`src/rtl/ahb8_arbiter_if.sv`:
```
// ahb8_arbiter_if: 8-bit AHB master/slave bus bundle; down is the arbiter's slave-facing side (no grant)
interface ahb8_arbiter_if #(parameter int ADDR_WID = 32);
  logic [ADDR_WID-1:0] haddr;
  logic hwrite;
  logic hburst;
  logic htrans;
  logic [7:0] hwdata;
  logic hready;
  logic hresp;
  logic [7:0] hrdata;
  logic hgrant;
  modport master (output haddr, hwrite, hburst, htrans, hwdata, input hready, hresp, hrdata, hgrant);
  modport slave (input haddr, hwrite, hburst, htrans, hwdata, output hready, hresp, hrdata, hgrant);
  modport down (output haddr, hwrite, hburst, htrans, hwdata, input hready, hresp, hrdata);
endinterface

```
`src/rtl/ahb8_arbiter.sv`:
```
// ahb8_arbiter: two-master 8-bit AHB arbiter with burst lock and bounded burst length
// AHB8_ARB_RR_EN selects round-robin idle arbitration instead of fixed m0-first priority
module ahb8_arbiter #(
  parameter int ADDR_WID = 32,
  parameter int BURST_MAX = 16,
  parameter int CNT_WID = 8
) (
  input logic hclk,
  input logic hreset_n,
  ahb8_arbiter_if.slave m0,
  ahb8_arbiter_if.slave m1,
  ahb8_arbiter_if.down s
);
  typedef enum logic [1:0] {IDLE, OWN0, OWN1} state_t;
  localparam logic [CNT_WID:0] BMAX = (CNT_WID+1)'(BURST_MAX);
  localparam logic [CNT_WID-1:0] CMAX = CNT_WID'(BURST_MAX);
  state_t state;
  logic g0, g1;
  logic [CNT_WID-1:0] cnt;
  logic own0, own1, o_htrans, o_hburst, other_req, done, at_max, rel, win0, win1;
  always_comb begin
    own0 = state == OWN0;
    own1 = state == OWN1;
    o_htrans = own0 ? m0.htrans : own1 ? m1.htrans : 1'b0;
    o_hburst = own0 ? m0.hburst : own1 ? m1.hburst : 1'b0;
    other_req = own0 ? m1.htrans : m0.htrans;
    done = o_htrans & s.hready;
    at_max = ({1'b0, cnt} + 1'b1) >= BMAX;
    rel = (done & (!o_hburst | s.hresp | (at_max & other_req))) | (!o_htrans & !o_hburst);
  end
`ifdef AHB8_ARB_RR_EN
  logic last_owner;
  always_ff @(posedge hclk or negedge hreset_n)
    if (!hreset_n) last_owner <= 1'b0;
    else if (state == IDLE && (win0 || win1)) last_owner <= win1;
  assign win0 = m0.htrans & (!m1.htrans | last_owner);
`else
  assign win0 = m0.htrans;
`endif
  assign win1 = m1.htrans & !win0;
  always_ff @(posedge hclk or negedge hreset_n)
    if (!hreset_n) begin
      state <= IDLE;
      g0 <= 1'b0;
      g1 <= 1'b0;
      cnt <= '0;
    end else if (state == IDLE) begin
      state <= win0 ? OWN0 : win1 ? OWN1 : IDLE;
      g0 <= win0;
      g1 <= win1;
      cnt <= '0;
    end else if (rel) begin
      state <= IDLE;
      g0 <= 1'b0;
      g1 <= 1'b0;
      cnt <= '0;
    end else if (done) cnt <= at_max ? CMAX : cnt + 1'b1;
  // idle leaves every slave-side output at zero, so nothing leaks between owners
  assign s.haddr = own0 ? m0.haddr : own1 ? m1.haddr : '0;
  assign s.hwrite = own0 ? m0.hwrite : own1 ? m1.hwrite : 1'b0;
  assign s.hburst = o_hburst;
  assign s.htrans = o_htrans;
  assign s.hwdata = own0 ? m0.hwdata : own1 ? m1.hwdata : '0;
  assign m0.hready = own0 & s.hready;
  assign m0.hresp = own0 & s.hresp;
  assign m0.hrdata = own0 ? s.hrdata : '0;
  assign m0.hgrant = g0;
  assign m1.hready = own1 & s.hready;
  assign m1.hresp = own1 & s.hresp;
  assign m1.hrdata = own1 ? s.hrdata : '0;
  assign m1.hgrant = g1;
endmodule

```
`src/flat_wrapper.sv`:
```
// flat-port wrapper written by rule: the top's interface ports become plain ports
module ahb8_arbiter_flat 
#(
  parameter int ADDR_WID = 32,
  parameter int BURST_MAX = 16,
  parameter int CNT_WID = 8
)
  (hclk, hreset_n, m0_haddr, m0_hwrite, m0_hburst, m0_htrans, m0_hwdata, m0_hready, m0_hresp, m0_hrdata, m0_hgrant, m1_haddr, m1_hwrite, m1_hburst, m1_htrans, m1_hwdata, m1_hready, m1_hresp, m1_hrdata, m1_hgrant, s_haddr, s_hwrite, s_hburst, s_htrans, s_hwdata, s_hready, s_hresp, s_hrdata);
  ahb8_arbiter_if #(.ADDR_WID(ADDR_WID)) m0_i ();
  ahb8_arbiter_if #(.ADDR_WID(ADDR_WID)) m1_i ();
  ahb8_arbiter_if #(.ADDR_WID(ADDR_WID)) s_i ();
  input logic hclk;
  input logic hreset_n;
  input wire logic [$bits(m0_i.haddr)-1:0] m0_haddr;
  input wire logic [$bits(m0_i.hwrite)-1:0] m0_hwrite;
  input wire logic [$bits(m0_i.hburst)-1:0] m0_hburst;
  input wire logic [$bits(m0_i.htrans)-1:0] m0_htrans;
  input wire logic [$bits(m0_i.hwdata)-1:0] m0_hwdata;
  output wire logic [$bits(m0_i.hready)-1:0] m0_hready;
  output wire logic [$bits(m0_i.hresp)-1:0] m0_hresp;
  output wire logic [$bits(m0_i.hrdata)-1:0] m0_hrdata;
  output wire logic [$bits(m0_i.hgrant)-1:0] m0_hgrant;
  input wire logic [$bits(m1_i.haddr)-1:0] m1_haddr;
  input wire logic [$bits(m1_i.hwrite)-1:0] m1_hwrite;
  input wire logic [$bits(m1_i.hburst)-1:0] m1_hburst;
  input wire logic [$bits(m1_i.htrans)-1:0] m1_htrans;
  input wire logic [$bits(m1_i.hwdata)-1:0] m1_hwdata;
  output wire logic [$bits(m1_i.hready)-1:0] m1_hready;
  output wire logic [$bits(m1_i.hresp)-1:0] m1_hresp;
  output wire logic [$bits(m1_i.hrdata)-1:0] m1_hrdata;
  output wire logic [$bits(m1_i.hgrant)-1:0] m1_hgrant;
  output wire logic [$bits(s_i.haddr)-1:0] s_haddr;
  output wire logic [$bits(s_i.hwrite)-1:0] s_hwrite;
  output wire logic [$bits(s_i.hburst)-1:0] s_hburst;
  output wire logic [$bits(s_i.htrans)-1:0] s_htrans;
  output wire logic [$bits(s_i.hwdata)-1:0] s_hwdata;
  input wire logic [$bits(s_i.hready)-1:0] s_hready;
  input wire logic [$bits(s_i.hresp)-1:0] s_hresp;
  input wire logic [$bits(s_i.hrdata)-1:0] s_hrdata;
  assign m0_i.haddr = m0_haddr;
  assign m0_i.hwrite = m0_hwrite;
  assign m0_i.hburst = m0_hburst;
  assign m0_i.htrans = m0_htrans;
  assign m0_i.hwdata = m0_hwdata;
  assign m0_hready = m0_i.hready;
  assign m0_hresp = m0_i.hresp;
  assign m0_hrdata = m0_i.hrdata;
  assign m0_hgrant = m0_i.hgrant;
  assign m1_i.haddr = m1_haddr;
  assign m1_i.hwrite = m1_hwrite;
  assign m1_i.hburst = m1_hburst;
  assign m1_i.htrans = m1_htrans;
  assign m1_i.hwdata = m1_hwdata;
  assign m1_hready = m1_i.hready;
  assign m1_hresp = m1_i.hresp;
  assign m1_hrdata = m1_i.hrdata;
  assign m1_hgrant = m1_i.hgrant;
  assign s_haddr = s_i.haddr;
  assign s_hwrite = s_i.hwrite;
  assign s_hburst = s_i.hburst;
  assign s_htrans = s_i.htrans;
  assign s_hwdata = s_i.hwdata;
  assign s_i.hready = s_hready;
  assign s_i.hresp = s_hresp;
  assign s_i.hrdata = s_hrdata;
  ahb8_arbiter #(.ADDR_WID(ADDR_WID), .BURST_MAX(BURST_MAX), .CNT_WID(CNT_WID)) u_core (.hclk(hclk), .hreset_n(hreset_n), .m0(m0_i), .m1(m1_i), .s(s_i));
endmodule
```
`config.mk`:
```
export PLATFORM = asap7
export DESIGN_NAME = ahb8_arbiter_flat
export DESIGN_NICKNAME = d
export VERILOG_FILES = /design/src/rtl/ahb8_arbiter_if.sv /design/src/rtl/ahb8_arbiter.sv /design/src/flat_wrapper.sv
export SDC_FILE = /design/constraint.sdc
export NUM_CORES = 1
export LEC_CHECK = 0
export ABC_AREA = 1
export ABC_CLOCK_PERIOD_IN_PS = 725
export BUFFER_PORTS_ARGS = -buffer_cell BUFx2_ASAP7_75t_R
export CELL_PAD_IN_SITES_DETAIL_PLACEMENT = 1
export CELL_PAD_IN_SITES_GLOBAL_PLACEMENT = 1
export CORE_MARGIN = 2.5
export CORE_UTILIZATION = 25
export CORNER = WC
export DETAILED_ROUTE_END_ITERATION = 16
export PLACE_DENSITY = 0.86
export SYNTH_ARGS = -nofsm -noshare
export SYNTH_HDL_FRONTEND = slang
export SYNTH_SLANG_ARGS = --single-unit
```
`constraint.sdc`:
```
# times in ps, capacitances in fF
create_clock -name hclk -period 725 [get_ports hclk]
set_clock_uncertainty 10 [all_clocks]
set_input_delay 36.25 -clock hclk [delete_from_list [all_inputs] [get_ports hclk]]
set_output_delay 36.25 -clock hclk [all_outputs]
set_load 0.5 [all_outputs]
```
; ---- Word level (Yosys, flattened, before mapping)
; Index checks and enable logic that the tools add are counted.
[word_totals]
input_bits = 98
latchBits = 0
ramBits = 0
out_inout_bits = 65
ff_bits = 12
memories = 0
word_cells = 51
mem_bits_ro = 0
[op_classes]
n_div = 0
multipliers = 0
n_shift = 0
eq_ne = 2
magnitude_cmp = 1
n_addsub = 2
n_reduce_logical = 6
n_mux = 24
n_bitwise = 12
[op_table]
columns = operator, count
row1 = two-way mux 32 bit, 2
row2 = two-way mux 8 bit, 8
row3 = two-way mux 1 bit, 10
row4 = adder 8 x 1 -> 9 bit (second input constant), 1
row5 = bitwise AND 1 bit, 9
row6 = greater-or-equal comparator 9 x 5 -> 1 bit (second input constant), 1
row7 = adder 8 x 1 -> 8 bit (second input constant), 1
row8 = two-way mux 2 bit, 4
row9 = logical NOT 1 bit, 3
row10 = bitwise OR 1 bit, 3
row11 = nonzero test 3 bit, 1
row12 = equality test 2 x 1 -> 1 bit (second input constant), 1
row13 = equality test 2 bit (second input constant), 1
row14 = logical NOT 2 bit, 1
row15 = nonzero test 2 bit, 1

; ---- Longest topological paths before layout
; Gate-level depths: netlist (run 1).
[depth]
depth_word = 10
mapped_depth = 8
ltp_nobuf = 8

; ---- Least setup slack after synthesis (run 1)
; Ideal clock, no wire load.
[synth_path]
kind = reg-to-reg
startpoint = reg u_core.m1.hgrant (netlist name)
endpoint = reg u_core.cnt[4]
required_time_ps = 677.1
setup_ps = 37.9
stages_incl_launch_ff = 7
path_slack_ps = 333.6
path_buffers = 1
synth_period_minus_slack_ps = 391.4
arrival_ps = 343.5
cell_sequence = DFFASRHQNx1 -> BUFx6f -> NAND3x2 -> AOI21x1 -> AOI21x1 -> NOR2x2 -> AOI21x1
[synth_lines]
columns = item, line_no
row1 = "end signal, assigned", ahb8_arbiter.sv:57  ; end else if (done) cnt <= at_max ? CMAX : cnt + 1'b1;
row2 = "end, declared", ahb8_arbiter.sv:19  ; logic [CNT_WID-1:0] cnt;

==> results of run 1 <==
[registers in the layout, indices dropped and copies added (netlist names)]
| name | flops |
|---|---|
| u_core.m1.hgrant | 1 |
| u_core.cnt | 5 |
| u_core.m0.hgrant | 1 |
[metal layers]
metal  up-vias  global-route usage (%)  routed length [um]
M1         844                       -                   -
M2        1066                    11.4                 299
M3         199                    11.0                 364
M4          82                    5.52                 202
M5           0                    4.27                 113
M6           0                       0                   0
M7           -                       0                   0
[placed cells by master, fill, tap and decap left out, types with 3 or more instances in the layout]
cell	count
BUFx2	169
AO22x1	41
AND3x1	17
INVx1	13
NOR2x1	11
NAND2x1	10
AOI21x1	9
DFFASRHQNx1	7
TIEHIx1	7
NOR2x2	4
OAI21x1	4
NAND2x2	3
[Yosys cell counts]
library cell / n
AO22x1: 41
AND3x1: 17
INVx1: 13
NOR2x1: 11
BUFx2: 10
NAND2x1: 10
AOI21x1: 9
DFFASRHQNx1: 7
NOR2x2: 4
OAI21x1: 4
NAND2x2: 3
BUFx6f: 2
INVx3: 2
NAND3x1: 2
OR3x1: 2
AND2x2: 1
AND2x4: 1
INVx4: 1
NAND3x2: 1
OAI22x1: 1
OR2x2: 1
OR4x1: 1
TIEHIx1: 1
[cell families after synthesis]
group	after synthesis	synth area share [%]
buffers and inverters	28	10.6
other	1	0.256
DFF	7	15.5
AOI/OAI and AO/OA	55	41.1
and+or+nand+nor	54	32.5
[critical path, stage by stage, from the launching register on]
cell	delay [ps]
DFFASRHQNx1	168
INVx3	69
NAND2x2	55
INVx1	23
BUFx2	83
AO22x1	63
BUFx2	33
[where the power goes]
part           switching, mW  internal (mW)  total (mW)
logic                 0.0584         0.0616       0.120
registers            0.00670        0.00997      0.0167
clock network        0.00326        0.00431     0.00757
[final timing paths]
| kind | startpoint | slack [ps] | end |
|---|---|---|---|
| setup / recovery | u_core.m1.hgrant$_DFFE_PN0P_ | 127 | s_haddr[9] |
| hold / removal | hreset_n | 12 | u_core.cnt[0]$_DFFE_PN0P_ |
| setup reg to reg | u_core.m0.hgrant$_DFFE_PN0P_ | 173 | u_core.m1.hgrant$_DFFE_PN0P_ |
| hold reg to reg | u_core.cnt[3]$_DFFE_PN0P_ | 78 | u_core.cnt[3]$_DFFE_PN0P_ |
| max in group asynchronous | hreset_n | 672 | u_core.cnt[4]$_DFFE_PN0P_ |
| min in group hclk | m0_htrans | 28 | u_core.m1.hgrant$_DFFE_PN0P_ |
[per-stage QoR]
stage | std cells | power, mW
floorplan | 151 | 0.0914
global placement | 360 | 0.139
detailed placement | 360 | 0.140
CTS | 366 | 0.148
global route | 366 | 0.154
finish | 366 | 0.145
[layout make-up]
class / instances / area (sq um)
timing repair buffer: 165 / 12.0
tap: 58 / 1.69
sequential: 7 / 2.65
multi-input combinational: 109 / 12.6
inverter: 16 / 0.802
tie: 7 / 0.306
fill: 523 / 33.9
clock buffer: 4 / 0.292
==> results.toml, run 1 <==
[sta]
timing.setup.tns_ps = 0
slew_violations = 0
worst_pin_slew_ps = 193
setup_violations = 0
post-route-period-util_pct = 82.5
hold_ws_ps = 12.1
hold_violations = 0
setup_ws_ps = 127
slew_headroom_pct = 39.6
timing.fmax_mhz = 1670
period_needed_ps = 598
rsz0062_at_grt = "false"

[drt]
routedWlPerCell_um = 2.68
drt_first_iter_violations = 33
vias = 2191
routed_via_density = 5.99
drtAntennaViolNets = 0
routed_wl_um = 980
drc = 0
first_pass_iters = 3

[final_layout]
stdcell_area_sq_um = 30.4
drive_above_1_share_pct = 59.4
diodes = 0
area_growth_pct = 77.4
finish.utilization_pct = 47.3
nets = 407

[global_route]
grt_max_degree = 43
grt-ovfl-total = 0
grt_usage_pct = 6.46
grt_pass1_wl_um = 1390
grt_pass1_vias = 2179

[placement]
gp_congestion = 0.529
placed_cell_area_sq_um = 29.9
dp_hpwl_um = 902
dp_slack_ps = 168
port_buffers = 162

[yosys]
synth_top_area_cell = "AO22x1"
synth-seq-cells = 7
synth_cells = 145
synth_cell_type_count = 23
netlist_area_sq_um = 17.1
synthTopCellsByArea = "AO22x1 (31%), DFFASRHQNx1 (16%), AND3x1 (8.7%)"
syn_avg_cell_area_sq_um = 0.118
ys_seq_area_share_pct = 15.5
yosysWarnings = 1
synth_top_area_share_pct = 31.4

[clock_tree]
cts_num_sinks = 7
clockBufferDepth = 2
numCtsBuffers = 3
cts_root_buffer = "BUFx2"
cts_setup_buffers = 0
htree_levels = 1
post_cts_resized = 0
cts_hold_buf = 2
clock_latency_ps = 55
cts_tree = "done"
cts.clk_slew.worst_paths_ps = 24

[power]
power_leakage_nw = 343
power_density_mw_per_mm2 = 4760
ir_worst_vdd_mv = 1.03

[floorplan]
io_pins = 163
dieArea_sq_um = 176
die_w_um = 13.3
initial_core_util_pct = 26.6
core_area_sq_um = 64.3
die_y_um = 13.3
rows = 29

[worst_setup_path]
cp.required_ps = 679
worstSetupStartpointType = "flip-flop"
ff2ff_path_depth = 8
worstSetupPathType = "flip-flop to output pin"
cp.arrival_ps = 552
crit_path_end_kind = "output pin"
cp_max_fo = 41

[status]
outcome = "completed"

[hold_path]
hp-class = "input port to asynchronous set/reset pin"

[flow_run]
cap_viol_max_count = 0
Note: power is estimated with default switching activity, not from simulation.
==> run 2: changes to the inputs <==
--- a/config.mk
+++ b/config.mk
@@ -6,15 +6,15 @@
 export NUM_CORES = 1
 export LEC_CHECK = 0
 export ABC_AREA = 1
-export ABC_CLOCK_PERIOD_IN_PS = 725
+export ABC_CLOCK_PERIOD_IN_PS = 627
 export BUFFER_PORTS_ARGS = -buffer_cell BUFx2_ASAP7_75t_R
 export CELL_PAD_IN_SITES_DETAIL_PLACEMENT = 1
 export CELL_PAD_IN_SITES_GLOBAL_PLACEMENT = 1
 export CORE_MARGIN = 2.5
-export CORE_UTILIZATION = 25
+export CORE_UTILIZATION = 23
 export CORNER = WC
 export DETAILED_ROUTE_END_ITERATION = 16
-export PLACE_DENSITY = 0.86
+export PLACE_DENSITY = 0.8
 export SYNTH_ARGS = -nofsm -noshare
 export SYNTH_HDL_FRONTEND = slang
 export SYNTH_SLANG_ARGS = --single-unit
==> constraint.sdc (replaced) <==
# times in ps, capacitances in fF
create_clock -name hclk -period 627 [get_ports hclk]
set_clock_uncertainty 10 [all_clocks]
set_input_delay 31.35 -clock hclk [delete_from_list [all_inputs] [get_ports hclk]]
set_output_delay 31.35 -clock hclk [all_outputs]
set_load 0.5 [all_outputs]
==> run 2 against run 1 <==
Compared with the run above:
- via count shrank 5.0%
- first-iteration DRC count decreased by 3.0%
- worst hold slack lost 3.6 ps
- power rose by 17%
- sequential power shrank 2%
- utilization is 4.5 points lower
- non-clock buffer count up 3
- clock-buffer cell count did not move
- die area up 5.4%
- cell area grew 1.1%
- sequential share of layout area is 0.095 points lower
- global-route usage down 0.31 points
==> results.toml, run 2 (synthesis gave the netlist of run 1 again) <==
[hold_path]
hp-class = "input port to asynchronous set/reset pin"

[drt]
drt_first_iter_violations = 32
vias = 2082
wirelength_m2_um = 319
routedWlPerCell_um = 2.72
drtAntennaViolNets = 0
first_pass_iters = 3
drc = 0
highest_layer = "M5"
routed_wl_um = 1020
routed_via_density = 5.58
route.m3.wl_um = 363
route.m4.wl_um = 251

[floorplan]
io_pins = 163
core_area_sq_um = 71.9
initial_core_util_pct = 23.8
die_w_um = 13.6
die_y_um = 13.6
rows = 31
dieArea_sq_um = 186

[power]
power_leakage_nw = 346
power_density_mw_per_mm2 = 5520
ir_worst_vdd_mv = 1.06

[global_route]
grt_max_degree = 42
grt_pass1_vias = 2107
grt_pass1_wl_um = 1370
grt-ovfl-total = 0
grt_usage_pct = 6.16

[final_layout]
top_register = "u_core.cnt"
largest_reg_flops = 5
stdcell_area_sq_um = 30.7
nets = 410
finish.utilization_pct = 42.7
drive_above_1_share_pct = 59.8
nFillCells = 565
layout_commonest_cell = "BUFx2"
diodes = 0
mostFrequentLayoutCells = "BUFx2 (172), AO22x1 (41), AND3x1 (17), INVx1 (13), NOR2x1 (11)"
area_growth_pct = 79.4

[worst_setup_path]
path_buf_inv = 4
worstSetupStartpointType = "flip-flop"
slowest_delay_ps = 138
cp.arrival_ps = 505
crit_path_end_kind = "output pin"
worstReg2RegStart = "u_core.m1.hgrant$_DFFE_PN0P_"
cp.required_ps = 586
crit_family = "buffers and inverters"
crit_chain = "INVx3, NAND2x2, INVx1, BUFx2, AO22x1, BUFx2"
worstSetupStartpoint = "u_core.m1.hgrant$_DFFE_PN0P_"
worstSetupPathType = "flip-flop to output pin"
cp_slowest_cell = "DFFASRHQNx1"
cp_max_fo = 41
crit_top_cell = "BUFx2"

[placement]
gp_congestion = 0.511
port_buffers = 162
placed_cell_area_sq_um = 30.3
dp_hpwl_um = 945

[clock_tree]
cts_tree = "done"
cts_setup_buffers = 0
cts.clk_slew.worst_paths_ps = 22
clock_latency_ps = 53
post_cts_resized = 0
cts_root_buffer = "BUFx2"
clockBufferDepth = 2
cts_num_sinks = 7
numCtsBuffers = 3
htree_levels = 1

[sta]
timing.setup.tns_ps = 0
slew_headroom_pct = 48.6
setup_violations = 0
slew_violations = 0
timing.fmax_mhz = 1830
period_needed_ps = 546
rsz0062_at_grt = "false"
post-route-period-util_pct = 87.1
worst_pin_slew_ps = 165
hold_violations = 0

[flow_run]
cap_viol_max_count = 0

[status]
outcome = "completed"
run 2: cell count changes in the layout (fill, tap and decap cells not counted):
cell,change
BUFx2,+3
run 2: through the flow:
step | setup slack [ps] | hold WS (ps) | total power [mW] | std cells
floorplan | 236 | -6.90 | 0.106 | 151
global placement | 144 | 22.3 | 0.163 | 367
detailed placement | 141 | 22.6 | 0.165 | 367
CTS | 78.3 | 7.17 | 0.174 | 373
global route | 49.5 | 8.46 | 0.181 | 373
finish | 80.6 | 8.51 | 0.170 | 373
run 2: power breakdown:
group | switching [mW] | internal [mW]
Clock | 0.00352 | 0.00498
Sequential | 0.00475 | 0.0115
Combinational | 0.0718 | 0.0727
run 2: path summary, 6_finish.rpt:
check / end / slack, ps / cells after the start
worst max-delay path: s_haddr[9] / 81 / 6
worst min-delay path: u_core.cnt[1]$_DFFE_PN0P_ / 9 / 3
worst max register to register: u_core.cnt[0]$_DFFE_PN0P_ / 157 / 7
worst min register to register: u_core.cnt[3]$_DFFE_PN0P_ / 76 / 1
max in group asynchronous: u_core.m0.hgrant$_DFFE_PN0P_ / 580 / 3
min in group hclk: u_core.m1.hgrant$_DFFE_PN0P_ / 20 / 3
run 2: what timing repair did:
item                       4_1_cts  5_1_grt
hold buffers                     2        0
hold endpoints to repair         7        0
setup endpoints to repair        0        0
run 2: area by class of cell:
type	instances	area [sq um]	share of cell area [%]
clock buffers	4	0.292	0.950
multi-input cells	109	12.6	41.0
well taps	62	1.81	5.89
repair buffers	168	12.2	39.9
tie cells	7	0.306	0.997
inverters	16	0.802	2.61
flip-flops and latches	7	2.65	8.64
run 2: worst register-to-register path, delay by kind of cell (launching register included):
family / cells / stage delay (ps)
AOI/OAI and AO/OA: 1 / 51
buffers and inverters: 1 / 67
DFF: 1 / 138
and+or+nand+nor: 5 / 173
run 2: layer usage:
layer,global-route usage (%),vias to the layer above
M1,-,850
M2,11.1,992
M3,10.5,181
M4,6.42,59
M5,2.63,0
M6,0,0
M7,0,-
==> run 3: changes to the inputs <==
--- a/config.mk
+++ b/config.mk
@@ -13,8 +13,10 @@
 export CORE_MARGIN = 2.5
 export CORE_UTILIZATION = 23
 export CORNER = WC
+export CTS_BUF_LIST = BUFx2_ASAP7_75t_R BUFx4_ASAP7_75t_R BUFx8_ASAP7_75t_R
 export DETAILED_ROUTE_END_ITERATION = 16
 export PLACE_DENSITY = 0.8
+export RECOVER_POWER = 50
 export SYNTH_ARGS = -nofsm -noshare
 export SYNTH_HDL_FRONTEND = slang
 export SYNTH_SLANG_ARGS = --single-unit
==> run 3 against run 2 <==
Compared with the run above:
- critical endpoint unchanged
- setup slack worse by 27 ps
- die area unchanged
- non-clock buffer count stayed put
- critical path type unchanged
- cell count stayed put
==> results.toml, run 3 (synthesis gave the netlist of run 1 again) <==
[hold_path]
hp-class = "input port to asynchronous set/reset pin"

[worst_setup_path]
crit_end = "s_haddr[9]"
cp.required_ps = 586
worstSetupStartpointType = "flip-flop"
slowest_delay_ps = 138
worstSetupStartpoint = "u_core.m1.hgrant$_DFFE_PN0P_"
cp.arrival_ps = 532
timing.rr.end = "u_core.cnt[0]$_DFFE_PN0P_"
cp_max_fo = 41
cp_num_cells = 6
r2r_slack_ps = 123
crit_family = "buffers and inverters"
crit_top_cell = "BUFx2"
ff2ff_path_depth = 7
crit_chain = "BUFx2, NAND2x1, INVx3, BUFx2, AO22x1, BUFx2"
crit_path_end_kind = "output pin"
worstSetupPathType = "flip-flop to output pin"
worstReg2RegStart = "u_core.m1.hgrant$_DFFE_PN0P_"
cp_slowest_cell = "DFFASRHQNx1"
path_buf_inv = 4

[power]
clock_power_share_pct = 5.1
seqPwrFrac_pct = 9.7
ir_worst_vdd_mv = 1.04
internal-power_mw = 0.0889
switching_share_pct = 47.0
power_leakage_nw = 345
power_frac_comb_pct = 85.3
power_density_mw_per_mm2 = 5500
switchingPower_mw = 0.0791
finalPower_mw = 0.168

[sta]
hold_violations = 0
post-route-period-util_pct = 91.5
setup_violations = 0
period_needed_ps = 573
slew_violations = 0
slew_headroom_pct = 48.6
rsz0062_at_grt = "false"
worst_pin_slew_ps = 165
timing.fmax_mhz = 1740
timing.setup.tns_ps = 0

[floorplan]
die_y_um = 13.6
dieArea_sq_um = 186
rows = 31
io_pins = 163
die_w_um = 13.6
initial_core_util_pct = 23.8
core_area_sq_um = 71.9

[global_route]
grt-ovfl-total = 0
grt_pass1_vias = 2107
grt_usage_pct = 6.16
grt_max_degree = 42
grt_pass1_wl_um = 1370

[final_layout]
area_growth_pct = 78.7
diodes = 0
register_area_sq_um = 2.65
multi_input_area_sq_um = 12.5
mostFrequentLayoutCells = "BUFx2 (172), AO22x1 (41), AND3x1 (17), INVx1 (13), NAND2x1 (12)"
layout_commonest_cell = "BUFx2"
stdcell_area_sq_um = 30.6
drive_above_1_share_pct = 59.2
largest_reg_flops = 5
nFillCells = 566
layout.cells.non_filler = 373
nets = 410
top_register = "u_core.cnt"

[clock_tree]
cts_hold_buf = 2
post_cts_resized = 0
cts_setup_buffers = 0
htree_levels = 1
cts_root_buffer = "BUFx2"
cts.clk_slew.worst_paths_ps = 22
cts_tree = "done"
clock_latency_ps = 53
cts_num_sinks = 7
clockBufferDepth = 2
numCtsBuffers = 3

[drt]
drc = 0
route.m3.wl_um = 366
route.m4.wl_um = 250
drtAntennaViolNets = 0
routed_via_density = 5.60
first_pass_iters = 3
highest_layer = "M5"
routedWlPerCell_um = 2.73
wirelength_m2_um = 318
routed_wl_um = 1020
vias = 2089
drt_first_iter_violations = 31

[placement]
gp_congestion = 0.511
dp_hpwl_um = 945
dpl.cell_count = 367
port_buffers = 162
placed_cell_area_sq_um = 30.3

[flow_run]
cap_viol_max_count = 0

[status]
outcome = "completed"
[run 3: cell types whose count changed in the layout (fill, tap and decap cells not counted)]
cell	previous run	this run
NAND2x1	10	12
NAND2x2	3	1
[run 3: worst min path at each step]
stage               startpoint                   endpoint  depth (start not counted)  slack [ps]
global route          hreset_n  u_core.cnt[1]$_DFFE_PN0P_                          3           8
detailed placement    hreset_n  u_core.cnt[1]$_DFFE_PN0P_                          1          23
CTS                   hreset_n  u_core.cnt[1]$_DFFE_PN0P_                          3           7
global placement      hreset_n  u_core.cnt[1]$_DFFE_PN0P_                          1          22
floorplan             hreset_n  u_core.cnt[0]$_DFFE_PN0P_                          0          -7
finish                hreset_n  u_core.cnt[1]$_DFFE_PN0P_                          3           8
[run 3: area by class of cell]
cell class | count | area share [%]
multi-input combinational | 109 | 40.8
timing repair buffer | 168 | 40.0
sequential | 7 | 8.67
tap | 62 | 5.91
inverter | 16 | 2.62
tie | 7 | 1.00
clock buffer | 4 | 0.953
[run 3: metal layers]
metal / vias to the layer above / track usage [%]
M7: - / 0
M6: 0 / 0
M5: 0 / 2.63
M4: 59 / 6.42
M3: 179 / 10.5
M2: 1001 / 11.1
M1: 850 / -
[run 3: worst reg2reg max path, stage by stage (launching register included)]
cell	delay (ps)
DFFASRHQNx1	138
BUFx2	65
NAND2x1	72
NOR2x2	40
NOR2x1	25
AOI21x1	52
AND2x2	56
NOR2x2	16
[run 3: per-stage QoR]
step	utilization [%]	setup slack [ps]	hold slack (ps)
4_1_cts	42.7	78.3	7.17
3_3_place_gp	42.1	144	22.3
5_1_grt	42.6	29.7	8.46
6_report	42.6	53.5	8.48
3_5_place_dp	42.1	141	22.6
2_1_floorplan	-	236	-6.90
[run 3: power groups by stage]
| stage | sequential (mW) | clock, mW | combinational [mW] |
|---|---|---|---|
| 2_1_floorplan | 0.0152 | 0 | 0.0905 |
| 3_3_place_gp | 0.0163 | 0 | 0.147 |
| 3_5_place_dp | 0.0165 | 0 | 0.148 |
| 4_1_cts | 0.0163 | 0.00877 | 0.149 |
| 5_1_grt | 0.0166 | 0.00915 | 0.154 |
| 6_report | 0.0163 | 0.00851 | 0.144 |
